===== config.mk =====
export PLATFORM = ihp-sg13g2
export DESIGN_NAME = ama_riscv_load_req_ctrl
export DESIGN_NICKNAME = d
export VERILOG_FILES = /design/src/rtl/ama_riscv_load_req_ctrl_pkg.sv /design/src/rtl/ama_riscv_load_align_chk.sv /design/src/rtl/ama_riscv_load_req_ctrl.sv
export SDC_FILE = /design/constraint.sdc
export NUM_CORES = 1
export LEC_CHECK = 0
export BUFFER_PORTS_ARGS = -buffer_cell sg13g2_buf_2
export CORE_MARGIN = 24
export CORE_UTILIZATION = 50
export CTS_CLUSTER_DIAMETER = 30
export DETAILED_ROUTE_END_ITERATION = 8
export GPL_TIMING_DRIVEN = 0
export HOLD_SLACK_MARGIN = 0.06
export PLACE_DENSITY = 0.85
export SYNTH_ARGS = -nofsm -noshare
export SYNTH_HDL_FRONTEND = slang
export SYNTH_SLANG_ARGS = --single-unit

===== constraint.sdc =====
create_clock -name clk -period 2.9 [get_ports clk]
set_input_delay 0.145 -clock clk [delete_from_list [all_inputs] [get_ports clk]]
set_output_delay 0.145 -clock clk [all_outputs]
set_load 0.05 [all_outputs]

===== src/rtl/ama_riscv_load_req_ctrl_pkg.sv =====
// Shared types and constants for the load request controller and its alignment checker.
package ama_riscv_load_req_ctrl_pkg;

  localparam int unsigned XLEN  = 32;
  localparam int unsigned OFF_W = 2;
  localparam int unsigned F3_W  = 3;

  typedef enum logic [1:0] {
    ST_IDLE  = 2'd0,
    ST_ISSUE = 2'd1,
    ST_WAIT  = 2'd2,
    ST_DRAIN = 2'd3
  } state_t;

  // RV32I load funct3 encodings
  localparam logic [F3_W-1:0] F3_LB  = 3'b000;
  localparam logic [F3_W-1:0] F3_LH  = 3'b001;
  localparam logic [F3_W-1:0] F3_LW  = 3'b010;
  localparam logic [F3_W-1:0] F3_LBU = 3'b100;
  localparam logic [F3_W-1:0] F3_LHU = 3'b101;

  // Access width carried in funct3[1:0]
  localparam logic [1:0] WID_BYTE = 2'b00;
  localparam logic [1:0] WID_HALF = 2'b01;
  localparam logic [1:0] WID_WORD = 2'b10;

  // Request context handed to load_shift_mask
  typedef struct packed {
    logic [F3_W-1:0]  funct3;
    logic [OFF_W-1:0] offset;
  } load_ctx_t;

  function automatic logic f3_legal(input logic [F3_W-1:0] f3);
    return (f3 == F3_LB) || (f3 == F3_LH) || (f3 == F3_LW) ||
           (f3 == F3_LBU) || (f3 == F3_LHU);
  endfunction

  function automatic logic [XLEN-1:0] word_align(input logic [XLEN-1:0] a);
    return {a[XLEN-1:2], 2'b00};
  endfunction

endpackage


===== src/rtl/ama_riscv_load_align_chk.sv =====
// Combinational legality/alignment check for an RV32I load request.
module ama_riscv_load_align_chk
  import ama_riscv_load_req_ctrl_pkg::*;
(
  input  logic [OFF_W-1:0] addr,
  input  logic [F3_W-1:0]  funct3,
  output logic             misaligned
);

  logic [1:0] wid;
  assign wid = funct3[1:0];

  // Bytes never fault; halfwords may not straddle the word; words must be aligned
  always_comb begin
    misaligned = 1'b0;
    if (!f3_legal(funct3)) begin
      misaligned = 1'b1;
    end else if ((wid == WID_HALF) && (addr == 2'd3)) begin
      misaligned = 1'b1;
    end else if ((wid == WID_WORD) && (addr != 2'd0)) begin
      misaligned = 1'b1;
    end
  end

endmodule


===== src/rtl/ama_riscv_load_req_ctrl.sv =====
// Load request controller: accepts EX-stage loads, issues word reads and forwards data to load_shift_mask.
module ama_riscv_load_req_ctrl
  import ama_riscv_load_req_ctrl_pkg::*;
(
  input  logic             clk,
  input  logic             rst_n,
  input  logic             req_valid,
  output logic             req_ready,
  input  logic [XLEN-1:0]  req_addr,
  input  logic [F3_W-1:0]  req_funct3,
  input  logic             flush,
  output logic             mem_req_valid,
  input  logic             mem_req_ready,
  output logic [XLEN-1:0]  mem_addr,
  input  logic             mem_rsp_valid,
  input  logic [XLEN-1:0]  mem_rsp_data,
  output logic             lsm_en,
  output logic [OFF_W-1:0] lsm_offset,
  output logic [F3_W-1:0]  lsm_width,
  output logic [XLEN-1:0]  lsm_data,
  output logic             misalign,
  output logic             spurious_rsp
);

  state_t          state, state_nxt;
  load_ctx_t       ctx, ctx_nxt;
  logic            mem_req_valid_nxt;
  logic [XLEN-1:0] mem_addr_nxt;
  logic            lsm_en_nxt;
  logic [XLEN-1:0] lsm_data_nxt;
  logic            misalign_nxt;
  logic            spurious_nxt;
  logic            misaligned_c;
  logic            accept_c;

  ama_riscv_load_align_chk u_align_chk (
    .addr       (req_addr[1:0]),
    .funct3     (req_funct3),
    .misaligned (misaligned_c)
  );

  // Ready must follow flush within the cycle and stay low while reset is held
  assign req_ready = rst_n && (state == ST_IDLE) && !flush;
  assign accept_c  = req_valid && req_ready;

  assign lsm_offset = ctx.offset;
  assign lsm_width  = ctx.funct3;

  always_comb begin
    state_nxt     = state;
    ctx_nxt       = ctx;
    mem_addr_nxt  = mem_addr;
    lsm_en_nxt    = 1'b0;
    lsm_data_nxt  = lsm_data;
    misalign_nxt  = 1'b0;
    spurious_nxt  = spurious_rsp;

    case (state)
      ST_IDLE: begin
        if (mem_rsp_valid) spurious_nxt = 1'b1;
        if (accept_c) begin
          if (misaligned_c) begin
            misalign_nxt = 1'b1;
          end else begin
            ctx_nxt.offset = req_addr[1:0];
            ctx_nxt.funct3 = req_funct3;
            mem_addr_nxt   = word_align(req_addr);
            state_nxt      = ST_ISSUE;
          end
        end
      end
      ST_ISSUE: begin
        // A handshake in the flush cycle still leaves a response in flight
        if (mem_rsp_valid) spurious_nxt = 1'b1;
        if (flush) begin
          state_nxt = mem_req_ready ? ST_DRAIN : ST_IDLE;
        end else if (mem_req_ready) begin
          state_nxt = ST_WAIT;
        end
      end
      ST_WAIT: begin
        if (mem_rsp_valid) begin
          state_nxt = ST_IDLE;
          if (!flush) begin
            lsm_data_nxt = mem_rsp_data;
            lsm_en_nxt   = 1'b1;
          end
        end else if (flush) begin
          state_nxt = ST_DRAIN;
        end
      end
      ST_DRAIN: begin
        if (mem_rsp_valid) state_nxt = ST_IDLE;
      end
      default: state_nxt = ST_IDLE;
    endcase

    mem_req_valid_nxt = (state_nxt == ST_ISSUE);
  end

  always_ff @(posedge clk or negedge rst_n) begin
    if (!rst_n) begin
      state         <= ST_IDLE;
      ctx           <= '0;
      mem_req_valid <= 1'b0;
      mem_addr      <= '0;
      lsm_en        <= 1'b0;
      lsm_data      <= '0;
      misalign      <= 1'b0;
      spurious_rsp  <= 1'b0;
    end else begin
      state         <= state_nxt;
      ctx           <= ctx_nxt;
      mem_req_valid <= mem_req_valid_nxt;
      mem_addr      <= mem_addr_nxt;
      lsm_en        <= lsm_en_nxt;
      lsm_data      <= lsm_data_nxt;
      misalign      <= misalign_nxt;
      spurious_rsp  <= spurious_nxt;
    end
  end

endmodule


=== Yosys cells after proc, flatten, opt, wreduce, memory -nomap -nowiden ===
Index checks and enable logic that the tools add are counted.

* Bits in registers: 73
* Bits of input ports: 73

* Equality and inequality tests: 11
* Multiplexer cells: 18
* Bitwise operators: 2
* Reduce and logical (&&, ||, !) cells: 17

{| class="wikitable"
|+ Operators with widths
! cell !! number
|-
| two-way mux 2 bit || 8
|-
| two-way mux 1 bit || 9
|-
| == test 2 bit (second input constant) || 4
|-
| case mux 2 bit (4 select lines) || 1
|-
| == test 2 x 1 -> 1 bit (second input constant) || 3
|-
| == test 3 bit (second input constant) || 2
|-
| AND reduction 3 bit || 2
|-
| logical AND 1 bit || 5
|-
| logical OR 1 bit || 4
|-
| == test 3 x 1 -> 1 bit (second input constant) || 1
|-
| == test 3 x 2 -> 1 bit (second input constant) || 1
|-
| zero test 3 bit || 1
|-
| zero test 2 bit || 1
|-
| NOT 1 bit || 2
|-
| AND reduction 2 bit || 1
|-
| nonzero test 2 bit || 1
|-
| OR reduction 2 bit || 1
|-
| zero test 1 bit || 1
|}

=== Depth between registers and ports, before layout ===
Gate-level depths: netlist of run 1.

* Word-level depth: 10
* Depth in mapped cells: 6
* Gate-level depth less buffers: 4

=== Hierarchy ===
From an unflattened synthesis of run 1, not the netlist that was laid out.

* Cells, all modules: 171
* Area, all modules: 5189.2 sq um

{| class="wikitable"
|+ Modules (own cells, without submodules)
! module !! times used !! cells an instance !! area each (sq um) !! seq. area each (sq um)
|-
| ama_riscv_load_req_ctrl || 1 || 167 || 5145.6 || 3576.2
|-
| ama_riscv_load_align_chk || 1 || 4 || 43.5 || 0.0
|}

=== Worst setup path after synthesis of run 1 ===
Ideal clock, no wire load.

* Kind: register to register
* Start: reg state[0]
* End: reg ctx, in the netlist lsm_offset[0]
* Library setup time: 123 ps
* Arrival time: 872 ps
* Required time: 2777 ps
* Path slack: 1905 ps
* Cell stages (with the launch flop): 7
* Buffers on the path: 2
* Cell sequence: dfrbpq_1 nor2_2 nand4_1 nor2b_2 buf_8 buf_16 mux2_1

* Cells in the longest elaborated chain, start to end: 5

{| class="wikitable"
|+ Ends and longest elaborated chain
! element !! line !! source
|-
| from (decl) || ama_riscv_load_req_ctrl.sv:25 || <nowiki>state_t state, state_nxt;</nowiki>
|-
| from (signal assigned) || ama_riscv_load_req_ctrl.sv:112 || <nowiki>state <= state_nxt;</nowiki>
|-
| zero test 2 bit * || ama_riscv_load_req_ctrl.sv:43, ama_riscv_load_req_ctrl.sv:58 ||
|-
| logical AND 1 bit (2 in a row) || ama_riscv_load_req_ctrl.sv:43 || <nowiki>assign req_ready = rst_n && (state == ST_IDLE) && !flush;</nowiki>
|-
| logical AND 1 bit || ama_riscv_load_req_ctrl.sv:44 || <nowiki>assign accept_c = req_valid && req_ready;</nowiki>
|-
| AND reduction 3 bit (no source line) * || -- ||
|-
| to (signal assigned) || ama_riscv_load_req_ctrl.sv:113 || <nowiki>ctx <= ctx_nxt;</nowiki>
|-
| to (decl) || ama_riscv_load_req_ctrl.sv:26 || <nowiki>load_ctx_t ctx, ctx_nxt;</nowiki>
|}

Every way passes the cells marked *; elsewhere a longest branch is shown, timed or not.
A chain may end at the register's enable or synchronous reset.

=== Worst setup path in the final report of run 1 ===
* Start: in rst_n
* End: reg mem_addr[18]

* Cells in the longest elaborated chain, start to end: 4

{| class="wikitable"
|+ Ends and longest elaborated chain
! element !! line !! source
|-
| from (decl) || ama_riscv_load_req_ctrl.sv:6 || <nowiki>input logic rst_n,</nowiki>
|-
| logical AND 1 bit (2 in a row) || ama_riscv_load_req_ctrl.sv:43 ||
|-
| logical AND 1 bit || ama_riscv_load_req_ctrl.sv:44 ||
|-
| AND reduction 3 bit (no source line) || -- ||
|-
| to (signal assigned) || ama_riscv_load_req_ctrl.sv:115 || <nowiki>mem_addr <= mem_addr_nxt;</nowiki>
|-
| to (decl) || ama_riscv_load_req_ctrl.sv:14 || <nowiki>output logic [XLEN-1:0] mem_addr,</nowiki>
|}

No other way between the ends.

==> results of run 1 <==
-- layout by cell type (no fill, tap or decap), drive strengths merged --
master | netlist | final
tielo | 1 | 2
o21ai | 3 | 3
dfrbpq | 73 | 73
mux2 | 66 | 66
dlygate4sd3 | 0 | 69
xnor2 | 1 | 1
inv | 2 | 9
and3 | 2 | 2
a21oi | 1 | 1
nor4 | 2 | 2
nand2 | 1 | 1
nor2 | 3 | 3
nand4 | 1 | 1
buf | 10 | 192
nand2b | 3 | 3
a21o | 1 | 1
nor2b | 1 | 1
nand3 | 1 | 1
or2 | 2 | 2
and4 | 1 | 1
or3 | 1 | 1
-- registers in the layout, summed over array words and instances, names as in the netlist, 2 cells and up --
register and count:
lsm_data 32, mem_addr 30, lsm_width 3, lsm_offset 2
state 2
-- cells by family after synthesis --
group | Yosys count | synth area share
AND/OR/NAND/NOR | 18 | 0.0386
buffers and inverters | 12 | 0.0423
other | 1 | 0.00138
flip-flops | 73 | 0.678
XOR/XNOR | 1 | 0.00275
multiplexers | 66 | 0.227
AO/OA/AOI/OAI | 5 | 0.00929
-- how the worst max path moves through the flow --
stage / to / slack, ps / cells past startpoint
global placement: mem_addr[19] / 960 / 6
detailed placement: mem_addr[19] / 690 / 11
floorplan: lsm_offset[0] / 1900 / 6
CTS: mem_addr[19] / 1020 / 11
global route: mem_addr[18] / 880 / 11
finish: mem_addr[18] / 1030 / 11
-- layout make-up --
type,count,area (µm²)
multi-input cells,90,1460
tie cells,2,14.5
fillers,294,1750
repair buffers,234,2590
flip-flops and latches,73,3580
inverters,2,12.7
plain buffers,10,210
clock buffers,17,392
clock inverters,7,38.1
-- where the power goes --
group	switching, W	internal (W)	total [W]
logic	0.000966	0.000516	0.00148
clock network	0.000273	0.000422	0.000694
registers	0.000155	0.00194	0.00209
total	0.00139	0.00288	0.00427
-- worst reg2reg max path, stage delays in order (launching register included) --
cell and delay [ps]:
dfrbpq_1 200, nor2_2 110, nand4_1 230, nor2b_2 100
buf_8 100, buf_1 280, buf_16 160, buf_1 210
mux2_1 220
-- per-layer routing --
layer   global-route usage  wire length (µm)
Metal2               0.243              8500
Metal3               0.135              6490
Metal4                   0               193
Metal5                   0                 0
-- stage by stage --
stage                util  std cells  total power, W
finish              0.825        435         0.00427
detailed placement  0.670        342         0.00350
CTS                 0.825        435         0.00425
floorplan               -        177         0.00301
global placement    0.655        321         0.00346
global route        0.825        435         0.00442
==> results.json, run 1 <==
{
  "timing.critical_path.from": "rst_n",
  "hold_class": "in -> reg",
  "grt_max_degree": 17,
  "post-cts-setup-buffers": 0,
  "routed_wl_mm": 15.2,
  "r2r_start": "state[0]",
  "period_minus_slack_ps": 1870,
  "end_kind": "register",
  "die_y_um": 151,
  "rows": 26,
  "hold_path_end": "lsm_width[1]",
  "overflow": 0,
  "drive_above_1_share": 0.402,
  "area_growth_pct": 57.3,
  "path_cells": "buf_2, buf_1, buf_1, buf_1, nand4_1, nor2b_2, buf_8, buf_1, buf_16, buf_1, mux2_1",
  "drv_fanout": 1,
  "outcome": "finished, violations left",
  "finalHoldViolations": 0,
  "tns_ps": 0,
  "clock_latency_ps": 320,
  "r2r_end": "mem_addr[18]",
  "p_leak_nw": 208,
  "ys_ff_latch": 73,
  "failed_checks": "fanout limit",
  "finalCritPeriodShare": 0.646,
  "drv_slew": 0,
  "required_ps": 3100,
  "post_cts_resized": 0,
  "grt_pass1_wl_mm": 21.7,
  "vias_per_cell": 5.52,
  "synth_area_mm2": 0.00527,
  "cts_buffer_depth": 2,
  "cpPeakStageDelay_ps": 280,
  "crit_fanout": 8,
  "setup_ws_ps": 1030,
  "diodes": 0,
  "setup_viol": 0,
  "cp_top_family": "buffers and inverters",
  "finClkSkew_ps": 3.58,
  "clkTransAtPathRegs_ps": 30,
  "fin_nets": 503,
  "ys.warnings.count": 1,
  "ys_types": 27,
  "min_from": "req_funct3[1]",
  "ys_top_cells_by_count": "dfrbpq_1 (73), mux2_1 (66), buf_2 (4), buf_16 (3), o21ai_1 (3)",
  "cts.htree.levels": 4,
  "fin_hold_ws_ps": 83.2,
  "cts_sinks": 73,
  "synthFlopType": "dfrbpq_1",
  "cp-start-kind": "primary input",
  "num_io_pins": 147,
  "antenna_found_initial": 0,
  "cap_violations": 0,
  "rsz0062_at_grt": "false",
  "vdd_ir_drop_max_mv": 6.80,
  "r2r_cells": 8,
  "netlist.area_leader.share": 0.678,
  "slew_headroom": 0.866,
  "gp_congestion": 0.570,
  "die_area_mm2": 0.0227,
  "syn_inst": 176,
  "crit_buf_inv": 8,
  "cp_common_cell": "buf_1",
  "clock-root-buffer": "buf_4",
  "port_buffers": 144,
  "cts_tree": "done",
  "numCtsBuffers": 17,
  "dp_hpwl_mm": 10.1,
  "synth_top_cell_by_area": "dfrbpq_1",
  "dpl-instance-area_mm2": 0.00674,
  "ant_nets": 0,
  "design_area_mm2": 0.00829,
  "slowest_stage": "buf_1",
  "cts_hold_buf": 69,
  "fmax_ghz": 0.534,
  "synth_most_common_cell": "dfrbpq_1",
  "r2r_setup_slack_ps": 1160,
  "drcViolationCount": 0,
  "worst-slew-pin-transition_ps": 336,
  "dp_slack_ps": 691,
  "power_density_mw_per_mm2": 515,
  "avgSynthCellArea_um2": 29.9,
  "start_util": 0.525,
  "seq_area_frac_synth": 0.678,
  "core_region_area_mm2": 0.0100,
  "synth_area_leaders": "dfrbpq_1 (68%), mux2_1 (23%), buf_16 (2.6%), buf_2 (0.69%), o21ai_1 (0.52%)",
  "wl_per_cell_um": 34.9,
  "drt-initial-drc-count": 101,
  "die_w_um": 151,
  "n_tap_cell": 0,
  "globalRouteTotalUtil": 0.0913,
  "num_vias": 2401,
  "crit_arrival_ps": 2080,
  "drt_first_pass_iters": 4,
  "grt_pass1_vias": 2662,
  "path_class": "in -> reg",
  "whs_path_depth": 5
}
Note: power is estimated with default switching activity, not from simulation.
==> run 2: changes to the inputs <==
--- a/config.mk
+++ b/config.mk
@@ -7,12 +7,12 @@
 export LEC_CHECK = 0
 export BUFFER_PORTS_ARGS = -buffer_cell sg13g2_buf_2
 export CORE_MARGIN = 24
-export CORE_UTILIZATION = 50
+export CORE_UTILIZATION = 47
 export CTS_CLUSTER_DIAMETER = 30
 export DETAILED_ROUTE_END_ITERATION = 8
 export GPL_TIMING_DRIVEN = 0
 export HOLD_SLACK_MARGIN = 0.06
-export PLACE_DENSITY = 0.85
+export PLACE_DENSITY = 0.81
 export SYNTH_ARGS = -nofsm -noshare
 export SYNTH_HDL_FRONTEND = slang
 export SYNTH_SLANG_ARGS = --single-unit
==> constraint.sdc (replaced) <==
create_clock -name clk -period 1.9 [get_ports clk]
set_input_delay 0.095 -clock clk [delete_from_list [all_inputs] [get_ports clk]]
set_output_delay 0.095 -clock clk [all_outputs]
set_load 0.05 [all_outputs]
==> results.json, run 2 (same netlist as run 1, synthesis figures left out) <==
{
  "outcome": "finished, violations left",
  "failed_checks": "fanout limit",
  "clkTransAtPathRegs_ps": 30,
  "drt_first_pass_iters": 4,
  "wl_per_cell_um": 33.3,
  "globalRouteTotalUtil": 0.0838,
  "grt_pass1_vias": 2547,
  "die_w_um": 154,
  "post-route-util": 0.773,
  "num_vias": 2348,
  "crit_arrival_ps": 1980,
  "cp_common_cell": "buf_1",
  "cts_tree": "done",
  "cp_top_family": "buffers and inverters",
  "cts_sinks": 73,
  "vdd_ir_drop_max_mv": 5.98,
  "post_cts_resized": 0,
  "start_util": 0.489,
  "grt_pass1_wl_mm": 20.9,
  "power_frac_seq": 0.491,
  "largest-register": "lsm_data",
  "rsz0062_at_grt": "false",
  "num_io_pins": 147,
  "routed_wl_mm": 14.5,
  "slowest_stage": "buf_1",
  "drv_slew": 0,
  "core_region_area_mm2": 0.0108,
  "cts.htree.levels": 4,
  "gp_congestion": 0.584,
  "p_total_w": 0.00650,
  "layout_common_cells": "buf_2 (148), dfrbpq_1 (73), dlygate4sd3_1 (72)",
  "rows": 27,
  "die_y_um": 154,
  "path_cells": "nor2_2, nand4_1, nor2b_2, buf_8, buf_1, buf_16, buf_1, mux2_1",
  "cts_buffer_depth": 2,
  "finalCritPeriodShare": 0.929,
  "crit_fanout": 8,
  "diodes": 0,
  "drcViolationCount": 0,
  "wl_metal3_mm": 5.96,
  "port_buffers": 144,
  "numCtsBuffers": 17,
  "final_common_cell": "buf_2",
  "end_kind": "register",
  "grt_max_degree": 17,
  "wl_metal2_mm": 8.39,
  "area_growth_pct": 58.0,
  "worst-slew-pin-transition_ps": 388,
  "tns_ps": 0,
  "path_class": "reg -> reg",
  "cpPeakStageDelay_ps": 320,
  "slew_headroom": 0.845,
  "p_leak_nw": 245,
  "cp-start-kind": "register",
  "fmax_ghz": 0.566,
  "drv_fanout": 1,
  "drive_above_1_share": 0.401,
  "combPwrFrac": 0.346,
  "drt-initial-drc-count": 114,
  "final_cells": 436,
  "clock_latency_ps": 340,
  "fill_cells": 391,
  "ant_nets": 0,
  "hold_class": "in -> reg",
  "finClkSkew_ps": 5.24,
  "sw_frac_of_total": 0.324,
  "overflow": 0,
  "setup_viol": 0,
  "clock-root-buffer": "buf_4",
  "die_area_mm2": 0.0237,
  "cap_violations": 0,
  "required_ps": 2110,
  "power_density_mw_per_mm2": 781,
  "wl_metal4_um": 170,
  "p_sw_w": 0.00211,
  "p_int_w": 0.00439,
  "pwr-share-clk": 0.164,
  "dp_hpwl_mm": 9.98,
  "post-cts-setup-buffers": 0,
  "period_minus_slack_ps": 1770,
  "antenna_found_initial": 0,
  "cts_hold_buf": 72,
  "fin_hold_ws_ps": 93.6,
  "finalHoldViolations": 0,
  "placed_cells": 340,
  "fin_nets": 504,
  "largest_register_ffs": 32,
  "n_tap_cell": 0,
  "vias_per_cell": 5.39,
  "crit_buf_inv": 4
}
-- run 2: cell types whose count changed in the layout (fill, tap and decap cells not counted) --
cell | previous run | this run
dlygate4sd3_1 | 69 | 72
buf_1 | 23 | 21
-- run 2: worst paths after layout --
| kind | slack (ps) | end | cells after the start | from |
|---|---|---|---|---|
| worst max-delay path | 130 | lsm_width[2] | 8 | state[0] |
| worst min-delay path | 90 | state[0] | 4 | flush |
| worst max register to register | 130 | lsm_width[2] | 8 | state[0] |
| worst min register to register | 280 | spurious_rsp | 1 | spurious_rsp |
| max in group asynchronous | 1210 | lsm_data[24] | 4 | rst_n |
| min in group asynchronous | 120 | state[1] | 2 | rst_n |
-- run 2: final cells by class --
cell class | instances | area, µm² | area share
clock inverter | 7 | 38.1 | 0.00458
buffer | 10 | 210 | 0.0253
multi-input combinational | 90 | 1460 | 0.176
sequential | 73 | 3580 | 0.429
tie | 2 | 14.5 | 0.00174
inverter | 2 | 12.7 | 0.00153
timing repair buffer | 235 | 2620 | 0.315
clock buffer | 17 | 392 | 0.0471
-- run 2: layer usage --
| layer | part of all wire | global-route usage |
|---|---|---|
| Metal2 | 0.58 | 0.224 |
| Metal3 | 0.41 | 0.122 |
| Metal4 | 0.012 | 0.00134 |
| Metal5 | 0.000069 | 0 |
-- run 2: metrics by stage --
step | instance area, µm² | setup slack (ps)
global placement | 6580 | 46.5
finish | 8330 | 134
CTS | 8330 | 152
floorplan | 5280 | 905
detailed placement | 6720 | -119
global route | 8330 | 1.81
-- run 2: power by group through the flow --
stage               clock network, W  logic (W)  registers [W]
floorplan                          0   0.000400        0.00420
global placement                   0    0.00212        0.00316
detailed placement                 0    0.00216        0.00317
CTS                          0.00108    0.00225        0.00317
global route                 0.00115    0.00234        0.00324
finish                       0.00106    0.00225        0.00319
-- run 2: worst register-to-register path, delay by kind of cell (launching register included) --
family | cells | stage delay [ps]
DFF | 1 | 220
and+or+nand+nor | 3 | 420
buffers and inverters | 4 | 780
muxes | 1 | 220
==> run 3: changes to the inputs <==
--- a/config.mk
+++ b/config.mk
@@ -7,12 +7,12 @@
 export LEC_CHECK = 0
 export BUFFER_PORTS_ARGS = -buffer_cell sg13g2_buf_2
 export CORE_MARGIN = 24
-export CORE_UTILIZATION = 47
+export CORE_UTILIZATION = 50
 export CTS_CLUSTER_DIAMETER = 30
 export DETAILED_ROUTE_END_ITERATION = 8
 export GPL_TIMING_DRIVEN = 0
 export HOLD_SLACK_MARGIN = 0.06
-export PLACE_DENSITY = 0.81
+export PLACE_DENSITY = 0.85
 export SYNTH_ARGS = -nofsm -noshare
 export SYNTH_HDL_FRONTEND = slang
 export SYNTH_SLANG_ARGS = --single-unit
==> constraint.sdc (replaced) <==
create_clock -name clk -period 2.1 [get_ports clk]
set_input_delay 0.105 -clock clk [delete_from_list [all_inputs] [get_ports clk]]
set_output_delay 0.105 -clock clk [all_outputs]
set_load 0.05 [all_outputs]
==> results.json, run 3 (same netlist as run 1, synthesis figures left out) <==
{
  "outcome": "finished, violations left",
  "failed_checks": "fanout limit",
  "slowest_stage": "buf_1",
  "layout_common_cells": "buf_2 (148), dfrbpq_1 (73), dlygate4sd3_1 (72)",
  "fin_nets": 506,
  "final_common_cell": "buf_2",
  "post-route-util": 0.830,
  "largest_register_ffs": 32,
  "finalCritPeriodShare": 0.861,
  "cp-start-kind": "primary input",
  "seqCellArea_mm2": 0.00358,
  "final_cells": 438,
  "fmax_ghz": 0.553,
  "power_density_mw_per_mm2": 710,
  "drive_above_1_share": 0.400,
  "drcViolationCount": 0,
  "cts_tree": "done",
  "vdd_ir_drop_max_mv": 8.88,
  "drv_slew": 0,
  "worst-slew-pin-transition_ps": 337,
  "clkTransAtPathRegs_ps": 30,
  "rsz0062_at_grt": "false",
  "grt_max_degree": 17,
  "wl_per_cell_um": 35.6,
  "num_vias": 2465,
  "grt_pass1_wl_mm": 22.4,
  "largest-register": "lsm_data",
  "post-cts-setup-buffers": 0,
  "diodes": 0,
  "dp_hpwl_mm": 10.1,
  "design_area_mm2": 0.00834,
  "routed_wl_mm": 15.6,
  "dpl-instance-area_mm2": 0.00674,
  "cts_sinks": 73,
  "multi_input_area_mm2": 0.00146,
  "core_region_area_mm2": 0.0100,
  "finalHoldViolations": 0,
  "fill_cells": 290,
  "p_leak_nw": 206,
  "fin_hold_ws_ps": 120,
  "hold_class": "in -> reg",
  "rows": 26,
  "die_y_um": 151,
  "path_cells": "buf_2, buf_1, buf_1, buf_1, nand4_1, nor2b_2, buf_8, buf_1, buf_16, buf_1, mux2_1",
  "required_ps": 2300,
  "crit_arrival_ps": 2010,
  "end_kind": "register",
  "overflow": 0,
  "drt_first_pass_iters": 4,
  "area_growth_pct": 58.3,
  "numCtsBuffers": 17,
  "num_io_pins": 147,
  "finClkSkew_ps": 4.81,
  "start_util": 0.525,
  "slew_headroom": 0.866,
  "clock-root-buffer": "buf_4",
  "die_w_um": 151,
  "setup_viol": 0,
  "cp_common_cell": "buf_1",
  "ant_nets": 0,
  "period_minus_slack_ps": 1810,
  "grt_pass1_vias": 2698,
  "cpPeakStageDelay_ps": 280,
  "setup_ws_ps": 293,
  "antenna_found_initial": 0,
  "die_area_mm2": 0.0227,
  "drv_fanout": 1,
  "drt-initial-drc-count": 126,
  "placed_cells": 342,
  "cts.htree.levels": 4,
  "globalRouteTotalUtil": 0.0945,
  "n_tap_cell": 0,
  "path_class": "in -> reg",
  "dp_slack_ps": -68.6,
  "port_buffers": 144,
  "vias_per_cell": 5.63,
  "clock_latency_ps": 330,
  "cts_buffer_depth": 2,
  "crit_fanout": 8,
  "gp_congestion": 0.570,
  "cap_violations": 0
}
## run 3: changes by cell type in the layout (fill, tap and decap cells not counted), sizes merged
cell and change:
buf +2
## run 3: per-layer routing
layer,track usage,up-vias,wire (µm)
Metal4,0.00185,0,387
Metal1,-,1198,-
Metal3,0.138,56,6630
Metal5,0,-,0
Metal2,0.252,1211,8600
## run 3: cell type report
| class | count | area share |
|---|---|---|
| sequential | 73 | 0.429 |
| timing repair buffer | 237 | 0.316 |
| multi-input combinational | 90 | 0.176 |
| clock buffer | 17 | 0.0470 |
| buffer | 10 | 0.0252 |
| clock inverter | 7 | 0.00457 |
| tie | 2 | 0.00174 |
| inverter | 2 | 0.00152 |
## run 3: metrics by stage
| stage | total power [W] | setup TNS, ps |
|---|---|---|
| after detailed placement | 0.00483 | -566 |
| after global placement | 0.00478 | 0 |
| after CTS | 0.00587 | 0 |
| final | 0.00592 | 0 |
| after global routing | 0.00612 | 0 |
| after floorplan | 0.00416 | 0 |
## run 3: critical path: cells and delay by family
family / cells / cell delay [ps]
buf+inv: 8 / 1340
mux: 1 / 220
simple gates: 2 / 330
## run 3: worst paths after layout
check                           slack, ps         start            to  cells after the start
worst max-delay path                  290         rst_n  mem_addr[18]                     11
worst min-delay path                  120         flush      state[0]                      4
worst max register to register        370      state[0]  mem_addr[18]                      8
worst min register to register        290  spurious_rsp  spurious_rsp                      1
max in group asynchronous            1260         rst_n  lsm_width[2]                      5
min in group asynchronous             250         rst_n   lsm_data[8]                      3
## run 3: power by group
part / internal [W] / switching, W
Sequential: 0.00268 / 0.000218
Clock: 0.000583 / 0.000386
Combinational: 0.000716 / 0.00135
## run 3: what timing repair did
action,in CTS,in global routing
hold buffers,72,0
endpoints found under the hold margin,70,0
resized for setup,0,0
